$ cat config.mk
export PLATFORM = ihp-sg13g2
export DESIGN_NAME = abs_diff_flat
export DESIGN_NICKNAME = d
export VERILOG_FILES = /design/src/rtl/line_draw_pkg.sv /design/src/rtl/abs_diff_if.sv /design/src/rtl/abs_diff_core.sv /design/src/rtl/abs_diff.sv /design/src/flat_wrapper.sv
export SDC_FILE = /design/constraint.sdc
export NUM_CORES = 1
export LEC_CHECK = 0
export ABC_CLOCK_PERIOD_IN_PS = 2450
export BUFFER_PORTS_ARGS = -buffer_cell sg13g2_buf_2
export CAP_MARGIN = 20
export CORE_MARGIN = 25
export CORE_UTILIZATION = 58
export CTS_CLUSTER_DIAMETER = 50
export DETAILED_ROUTE_END_ITERATION = 10
export HOLD_SLACK_MARGIN = 0.06
export PLACE_DENSITY = 0.94
export SYNTH_ARGS = -nofsm -noshare
export SYNTH_HDL_FRONTEND = slang
export SYNTH_SLANG_ARGS = --single-unit
export TNS_END_PERCENT = 100
$ cat constraint.sdc
create_clock -name clk -period 2.45 [get_ports clk]
set_input_delay 0.245 -clock clk [delete_from_list [all_inputs] [get_ports clk]]
set_output_delay 0.245 -clock clk [all_outputs]
set_load 0.005 [all_outputs]
$ cat src/rtl/line_draw_pkg.sv
// Shared line-drawer definitions: screen coordinate widths and coordinate types.
package line_draw_pkg;

    localparam int X_W = 10;
    localparam int Y_W = 9;

    typedef logic [X_W-1:0] coord_x_t;
    typedef logic [Y_W-1:0] coord_y_t;

endpackage : line_draw_pkg

$ cat src/rtl/abs_diff_if.sv
// Operand/result bundle for abs_diff; the sign signal exists only with ABS_DIFF_SIGN_EN.
interface abs_diff_if
    import line_draw_pkg::*;
#(
    parameter int WIDTH = X_W
);

    logic             in_valid;
    logic [WIDTH-1:0] val_1;
    logic [WIDTH-1:0] val_2;
    logic [WIDTH-1:0] out;
    logic             out_valid;
    logic             is_zero;
    logic [WIDTH-1:0] out_comb;
`ifdef ABS_DIFF_SIGN_EN
    logic             sign;
`endif

    modport master (
        output in_valid, val_1, val_2,
        input  out, out_valid, is_zero, out_comb
`ifdef ABS_DIFF_SIGN_EN
        , input sign
`endif
    );

    modport slave (
        input  in_valid, val_1, val_2,
        output out, out_valid, is_zero, out_comb
`ifdef ABS_DIFF_SIGN_EN
        , output sign
`endif
    );

endinterface : abs_diff_if

$ cat src/rtl/abs_diff_core.sv
// Combinational |val_1 - val_2| of two unsigned operands, plus order and equality flags.
module abs_diff_core
    import line_draw_pkg::*;
#(
    parameter int WIDTH = X_W
) (
    input  logic [WIDTH-1:0] val_1,
    input  logic [WIDTH-1:0] val_2,
    output logic [WIDTH-1:0] diff,
    output logic             lt,
    output logic             eq
);

    logic [WIDTH-1:0] w_d12;
    logic [WIDTH-1:0] w_d21;

    assign w_d12 = val_1 - val_2;
    assign w_d21 = val_2 - val_1;
    assign lt    = (val_1 < val_2);
    assign eq    = (val_1 == val_2);

    // Select the non-wrapping direction so the result always fits in WIDTH bits.
    always_comb begin
        diff = w_d12;
        if (lt) begin
            diff = w_d21;
        end else begin
            diff = w_d12;
        end
    end

endmodule : abs_diff_core

$ cat src/rtl/abs_diff.sv
// Registered absolute difference with valid flag and zero flag.
// Define ABS_DIFF_SIGN_EN to add a registered operand-order (sign) output.
module abs_diff
    import line_draw_pkg::*;
#(
    parameter int WIDTH = X_W
) (
    input  logic        clk,
    input  logic        reset,
    abs_diff_if.slave   bus
);

    logic [WIDTH-1:0] w_diff;
    logic             w_lt;
    logic             w_eq;

    logic [WIDTH-1:0] r_out;
    logic             r_out_valid;
    logic             r_is_zero;

    abs_diff_core #(
        .WIDTH (WIDTH)
    ) u_core (
        .val_1 (bus.val_1),
        .val_2 (bus.val_2),
        .diff  (w_diff),
        .lt    (w_lt),
        .eq    (w_eq)
    );

    // Result register: reset wins over in_valid; idle cycles hold data and drop valid.
    always_ff @(posedge clk) begin
        if (reset) begin
            r_out       <= '0;
            r_is_zero   <= 1'b1;
            r_out_valid <= 1'b0;
        end else if (bus.in_valid) begin
            r_out       <= w_diff;
            r_is_zero   <= w_eq;
            r_out_valid <= 1'b1;
        end else begin
            r_out       <= r_out;
            r_is_zero   <= r_is_zero;
            r_out_valid <= 1'b0;
        end
    end

    assign bus.out       = r_out;
    assign bus.out_valid = r_out_valid;
    assign bus.is_zero   = r_is_zero;
    assign bus.out_comb  = w_diff;

`ifdef ABS_DIFF_SIGN_EN
    logic r_sign;

    // Operand-order register, same capture rules as the result.
    always_ff @(posedge clk) begin
        if (reset) begin
            r_sign <= 1'b0;
        end else if (bus.in_valid) begin
            r_sign <= w_lt;
        end else begin
            r_sign <= r_sign;
        end
    end

    assign bus.sign = r_sign;
`else
    logic w_unused_lt;
    assign w_unused_lt = w_lt;
`endif

endmodule : abs_diff

$ cat src/flat_wrapper.sv
// flat-port wrapper written by rule: the top's interface ports become plain ports
module abs_diff_flat import line_draw_pkg::*;
#(
    parameter int WIDTH = X_W
)
  (clk, reset, bus_in_valid, bus_val_1, bus_val_2, bus_out, bus_out_valid, bus_is_zero, bus_out_comb);
  abs_diff_if #(.WIDTH(WIDTH)) bus_i ();
  input  logic clk;
  input  logic reset;
  input wire logic [$bits(bus_i.in_valid)-1:0] bus_in_valid;
  input wire logic [$bits(bus_i.val_1)-1:0] bus_val_1;
  input wire logic [$bits(bus_i.val_2)-1:0] bus_val_2;
  output wire logic [$bits(bus_i.out)-1:0] bus_out;
  output wire logic [$bits(bus_i.out_valid)-1:0] bus_out_valid;
  output wire logic [$bits(bus_i.is_zero)-1:0] bus_is_zero;
  output wire logic [$bits(bus_i.out_comb)-1:0] bus_out_comb;
  assign bus_i.in_valid = bus_in_valid;
  assign bus_i.val_1 = bus_val_1;
  assign bus_i.val_2 = bus_val_2;
  assign bus_out = bus_i.out;
  assign bus_out_valid = bus_i.out_valid;
  assign bus_is_zero = bus_i.is_zero;
  assign bus_out_comb = bus_i.out_comb;
  abs_diff #(.WIDTH(WIDTH)) u_core (.clk(clk), .reset(reset), .bus(bus_i));
endmodule
==> results.cfg, run 1 <==
[floorplan]
dieArea_um2 = 13100
num_rows = 16
coreArea_um2 = 3861
die_x_um = 114.5
io_pins = 45
die_h_um = 114.5
tap_cells = 0
start_util = 0.6241

[grt]
grt_overflow = 0
antenna_found_initial = 0
grt_start_max_net_pins = 9
grtUsageTotal = 0.05790
grt_pass1_wl_um = 8496
grt_pass1_vias = 1432

[drt]
wl_per_cell_um = 20.41
firstDrtPassIters = 4
dr.first_iter.drc_count = 144
ant_nets = 0
remaining_drc_errors = 0
viasPerCell = 5.739
routed_wirelength_um = 5245
vias = 1475

[min_path]
min_to = u_core.bus.out[8]
min_from = reset
hold_path_class = in2reg
min_path_cells = 2

[place]
place_inst = 254
place.detailed.hpwl_um = 4637
numPortBuffers = 44
place_congestion = 0.5208

[setup_path]
cp_max_fo = 7
slowest_stage = o21ai_1
reg2reg_from = u_core.bus.out[4]
worstPathCellList = buf_2 > nor2b_2 > o21ai_1 > and2_2 > a221oi_1 > nand2b_1 > o21ai_1 > mux2_1 > xor2_1 > inv_1 > buf_2
r2r_slack_ns = 1.97
cp_data_arrival_time_ns = 1.75
cp.required_ns = 2.20
critical_path_buf_inv_count = 3
end_kind = primary output
crit_family = compound AO/OA/AOI/OAI gates
slowest_delay_ns = 0.38
r2r_end = u_core.bus.out[4]
worst_r2r_path_depth = 2
cp-start-kind = input pin
critical_path_class = in2out

[synthesis]
syn_avg_cell_area_um2 = 11.99
yosysTopAreaCellShare = 0.2440
yosysWarnings = 1
synth_xor_area_frac = 0.06024
synth_comb_area_leader = simple AND/OR/NAND/NOR gates
synth_seq_cells = 12
synth_seq_area_share = 0.2440
synthMuxAreaShare = 0.05271
yosys.area_share.simple = 0.3298
synth_top_cell_by_area = dfrbpq_1
ys_types = 31
netlist_area_um2 = 2410
synthCells = 201
synth_compound_area_frac = 0.2560
synth.top_cells.by_area = dfrbpq_1, o21ai_1, a21oi_1

[power]
ir_worst_vdd_v = 0.0008618
total_power_mw = 0.5639
leakage_nw = 72.37
powerDensity_nw_per_um2 = 194.9

[layout]
final_cell_count_no_fill = 257
fin_util = 0.7495
layout-drive-gt1-share = 0.2296
area_delta_synth_final_pct = 20.11
antenna_cells = 0
finalNetCount = 282
final_cell_mix = buf_2, o21ai_1, nor2_1
fill_cells = 216
final_common_cell = buf_2

[clock_network]
cts.sinks = 12
clock_path_buffers = 2
cts.reportedPaths.clkPinSlew_ns = 0.06
cts_tree = built
cts-buffers-inserted = 3
htreeDepth = 1
insertion_delay_ns = 0.16
cts.repair.resized = 0
cts_setup_buffers = 0
ctsHoldBuffers = 0
cts_root_buf = buf_2

[sta]
slew_headroom = 0.8261
hold_viol = 0
slew_violations = 0
rsz0062_at_grt = false
finalClockSkew_ns = 0
drv_fanout = 0
setup_viol = 0
period_share = 0.8146
fmax_ghz = 0.5010
tns_ns = 0
period_needed_ns = 1.996
tightest_slew_ns = 0.4360

[run_status]
outcome = completed

[run]
maxCapViolations = 0
==> stage by stage <==
step,instance area [µm²],hold slack [ns],setup WS [ns]
floorplan,2489,0.2777,0.9127
global placement,2867,0.2878,0.5060
detailed placement,2867,0.2899,0.4600
CTS,2894,0.2254,0.4594
global route,2894,0.2282,0.2579
finish,2894,0.2269,0.4541
==> cell usage after synthesis <==
master    count
nor4_1        1
nor2b_1       9
nand2b_1      9
a21o_1        8
a21oi_1      17
and2_2        2
dfrbpq_1     12
nor2_2        1
nand2b_2      2
a221oi_1      6
or3_1         3
xor2_1        6
xnor2_1       4
nor3_1        2
nor2b_2       1
inv_1        14
inv_4         1
tiehi         1
nand2_1      19
inv_2         2
buf_1         2
and2_1       11
buf_4         1
a21oi_2       2
nor2_1       20
nand2_2       1
nand4_1       3
mux2_1        7
or2_1         1
nand3_1       6
o21ai_1      27
==> how the worst max path moves through the flow <==
stage,start,to,cells after the start,slack [ns]
floorplan,bus_val_2[0],bus_out_comb[7],10,0.91
global placement,bus_val_2[0],bus_out_comb[7],11,0.51
finish,bus_val_2[0],bus_out_comb[7],11,0.45
CTS,bus_val_2[0],bus_out_comb[3],11,0.46
detailed placement,bus_val_2[0],bus_out_comb[3],11,0.46
global route,bus_val_2[0],bus_out_comb[3],11,0.26
==> sequential cells by signal, indices dropped and copies added, names as in the netlist <==
name,flops
u_core.bus.out_valid,1
u_core.bus.out,10
u_core.bus.is_zero,1
==> power by group <==
part / switching [mW] / internal [mW]
registers: 0.00528 / 0.285
clock network: 0.0350 / 0.0244
logic: 0.111 / 0.103
total: 0.152 / 0.412
==> cell type report <==
class                      instances  area [µm²]  share of cell area
multi-input combinational        168        1684              0.5818
inverter                          17       101.6             0.03511
tie                               12       87.09             0.03009
timing repair buffer              45       406.4              0.1404
sequential                        12       587.9              0.2031
clock buffer                       3       27.22            0.009404
==> cell families after synthesis <==
| family | after synthesis |
|---|---|
| compound gates | 60 |
| xor+xnor | 10 |
| buf+inv | 20 |
| flops | 12 |
| mux | 7 |
| other cells | 1 |
| simple gates | 91 |
==> routing by layer <==
layer   wire [µm]  global-route usage
Metal4        131                   0
Metal5          0                   0
Metal2       2843              0.1536
Metal3       2269             0.08613
(Power assumes the default switching activity.)
==> inputs of run 2 (changes only) <==
ABC_CLOCK_PERIOD_IN_PS = 1900   (was 2450)
CORE_UTILIZATION = 54   (was 58)
PLACE_DENSITY = 0.89   (was 0.94)
clock period = 1.9 ns   (was 2.45 ns; I/O delays follow)
==> results.cfg, run 2 (synthesis results as in run 1) <==
[layout]
antenna_cells = 0
largest_reg_flops = 10
final_common_cell = buf_2
layout-drive-gt1-share = 0.2278
area_delta_synth_final_pct = 20.71
final_cell_mix = buf_2, o21ai_1, nor2_1
fill_cells = 232
finalNetCount = 284
fin_util = 0.6833

[setup_path]
cp_data_arrival_time_ns = 1.53
r2r_slack_ns = 1.43
reg2reg_from = u_core.bus.out[2]
critical_path_class = in2out
end_kind = primary output
cp-start-kind = input pin
cp.required_ns = 1.71
slowest_delay_ns = 0.19
worstPathCellList = buf_2 > nor2b_2 > o21ai_1 > and2_2 > a221oi_1 > nand2b_1 > o21ai_1 > buf_1 > mux2_1 > xor2_1 > inv_1 > buf_2
slowest_stage = mux2_1
worst_r2r_path_depth = 2
r2r_end = u_core.bus.out[2]
cp_max_fo = 4

[sta]
slew_violations = 0
period_share = 0.9029
rsz0062_at_grt = false
timing.hold.ws_ns = 0.1777
slew_headroom = 0.9119
setup_viol = 0
tightest_slew_ns = 0.2208
timing.final.ws_setup_ns = 0.1845
fmax_ghz = 0.5829
tns_ns = 0
hold_viol = 0
drv_fanout = 0
period_needed_ns = 1.716
finalClockSkew_ns = 0

[min_path]
min_to = u_core.bus.out[0]
hold_path_class = in2reg
min_path_cells = 2
min_from = reset

[power]
total_power_mw = 0.7291
powerDensity_nw_per_um2 = 250.7
internal_power_mw = 0.5324
ir_worst_vdd_v = 0.001572
clkPwrFrac = 0.107
pwr-share-seq = 0.512
swShare = 0.2697
leakage_nw = 98.30
p_switching_mw = 0.1967
combPwrFrac = 0.381

[clock_network]
clock_path_buffers = 2
cts.sinks = 12
ctsHoldBuffers = 0
cts.reportedPaths.clkPinSlew_ns = 0.07
cts_tree = built
cts_root_buf = buf_2
cts.repair.resized = 0
htreeDepth = 1
cts-buffers-inserted = 3
insertion_delay_ns = 0.16
cts_setup_buffers = 0

[place]
place_congestion = 0.5282
numPortBuffers = 44
place.detailed.hpwl_um = 4581
pre_cts_ws_ns = 0.1851

[floorplan]
die_x_um = 116.8
io_pins = 45
dieArea_um2 = 13640
start_util = 0.5661
num_rows = 17
coreArea_um2 = 4257
tap_cells = 0
die_h_um = 116.8

[drt]
firstDrtPassIters = 4
viasPerCell = 5.517
routed_wirelength_um = 5232
wl_metal2_um = 2889
remaining_drc_errors = 0
dr.first_iter.drc_count = 65
wl_per_cell_um = 20.20
metal4_length_um = 80
wl_metal3_um = 2261
ant_nets = 0
vias = 1429

[grt]
grt_overflow = 0
grt_start_max_net_pins = 9
grt_pass1_wl_um = 8452
antenna_found_initial = 0
grt_pass1_vias = 1477
grtUsageTotal = 0.05223

[run_status]
outcome = completed

[run]
maxCapViolations = 0
run 2: cell types whose count changed in the layout (fill, tap and decap cells not counted), sizes merged:
cell	delta
buf	+2
run 2: stage by stage:
| stage | instances | cell area [µm²] |
|---|---|---|
| finish | 259 | 2908 |
| global route | 259 | 2908 |
| CTS | 259 | 2908 |
| detailed placement | 256 | 2881 |
| global placement | 256 | 2881 |
| floorplan | 212 | 2489 |
run 2: worst max-delay path by stage:
stage / startpoint / endpoint / slack (ns) / cells past startpoint
5_1_grt: bus_val_2[0] / bus_out_comb[7] / 0.04 / 12
4_1_cts: bus_val_2[0] / bus_out_comb[7] / 0.18 / 12
6_report: bus_val_2[0] / bus_out_comb[7] / 0.18 / 12
3_5_place_dp: bus_val_2[0] / bus_out_comb[7] / 0.19 / 12
3_3_place_gp: bus_val_2[0] / bus_out_comb[7] / 0.23 / 12
2_1_floorplan: bus_val_2[0] / u_core.bus.out[5] / 0.47 / 10
run 2: final cells by class:
type | instances | area [µm²] | share of cell area
multi-input cells | 168 | 1684 | 0.5789
flip-flops and latches | 12 | 587.9 | 0.2021
clock buffers | 3 | 27.22 | 0.009357
repair buffers | 47 | 420.9 | 0.1447
tie cells | 12 | 87.09 | 0.02994
inverters | 17 | 101.6 | 0.03493
run 2: critical path, delay by kind of cell:
family                 cells  cell delay (ns)
buffers and inverters      4             0.35
multiplexers               1             0.19
AND/OR/NAND/NOR            3             0.36
XOR/XNOR                   1             0.12
AO/OA/AOI/OAI              3             0.33
run 2: routing by layer:
metal	global-route usage	part of all wire
Metal5	0	0
Metal4	0	0.015
Metal3	0.08055	0.43
Metal2	0.1347	0.55
run 2: power by group through the flow:
stage	clock, mW	sequential (mW)	combinational [mW]
floorplan	0	0.379	0.170
global route	0.0862	0.375	0.313
global placement	0	0.379	0.276
CTS	0.0789	0.374	0.281
finish	0.0778	0.374	0.278
detailed placement	0	0.380	0.280
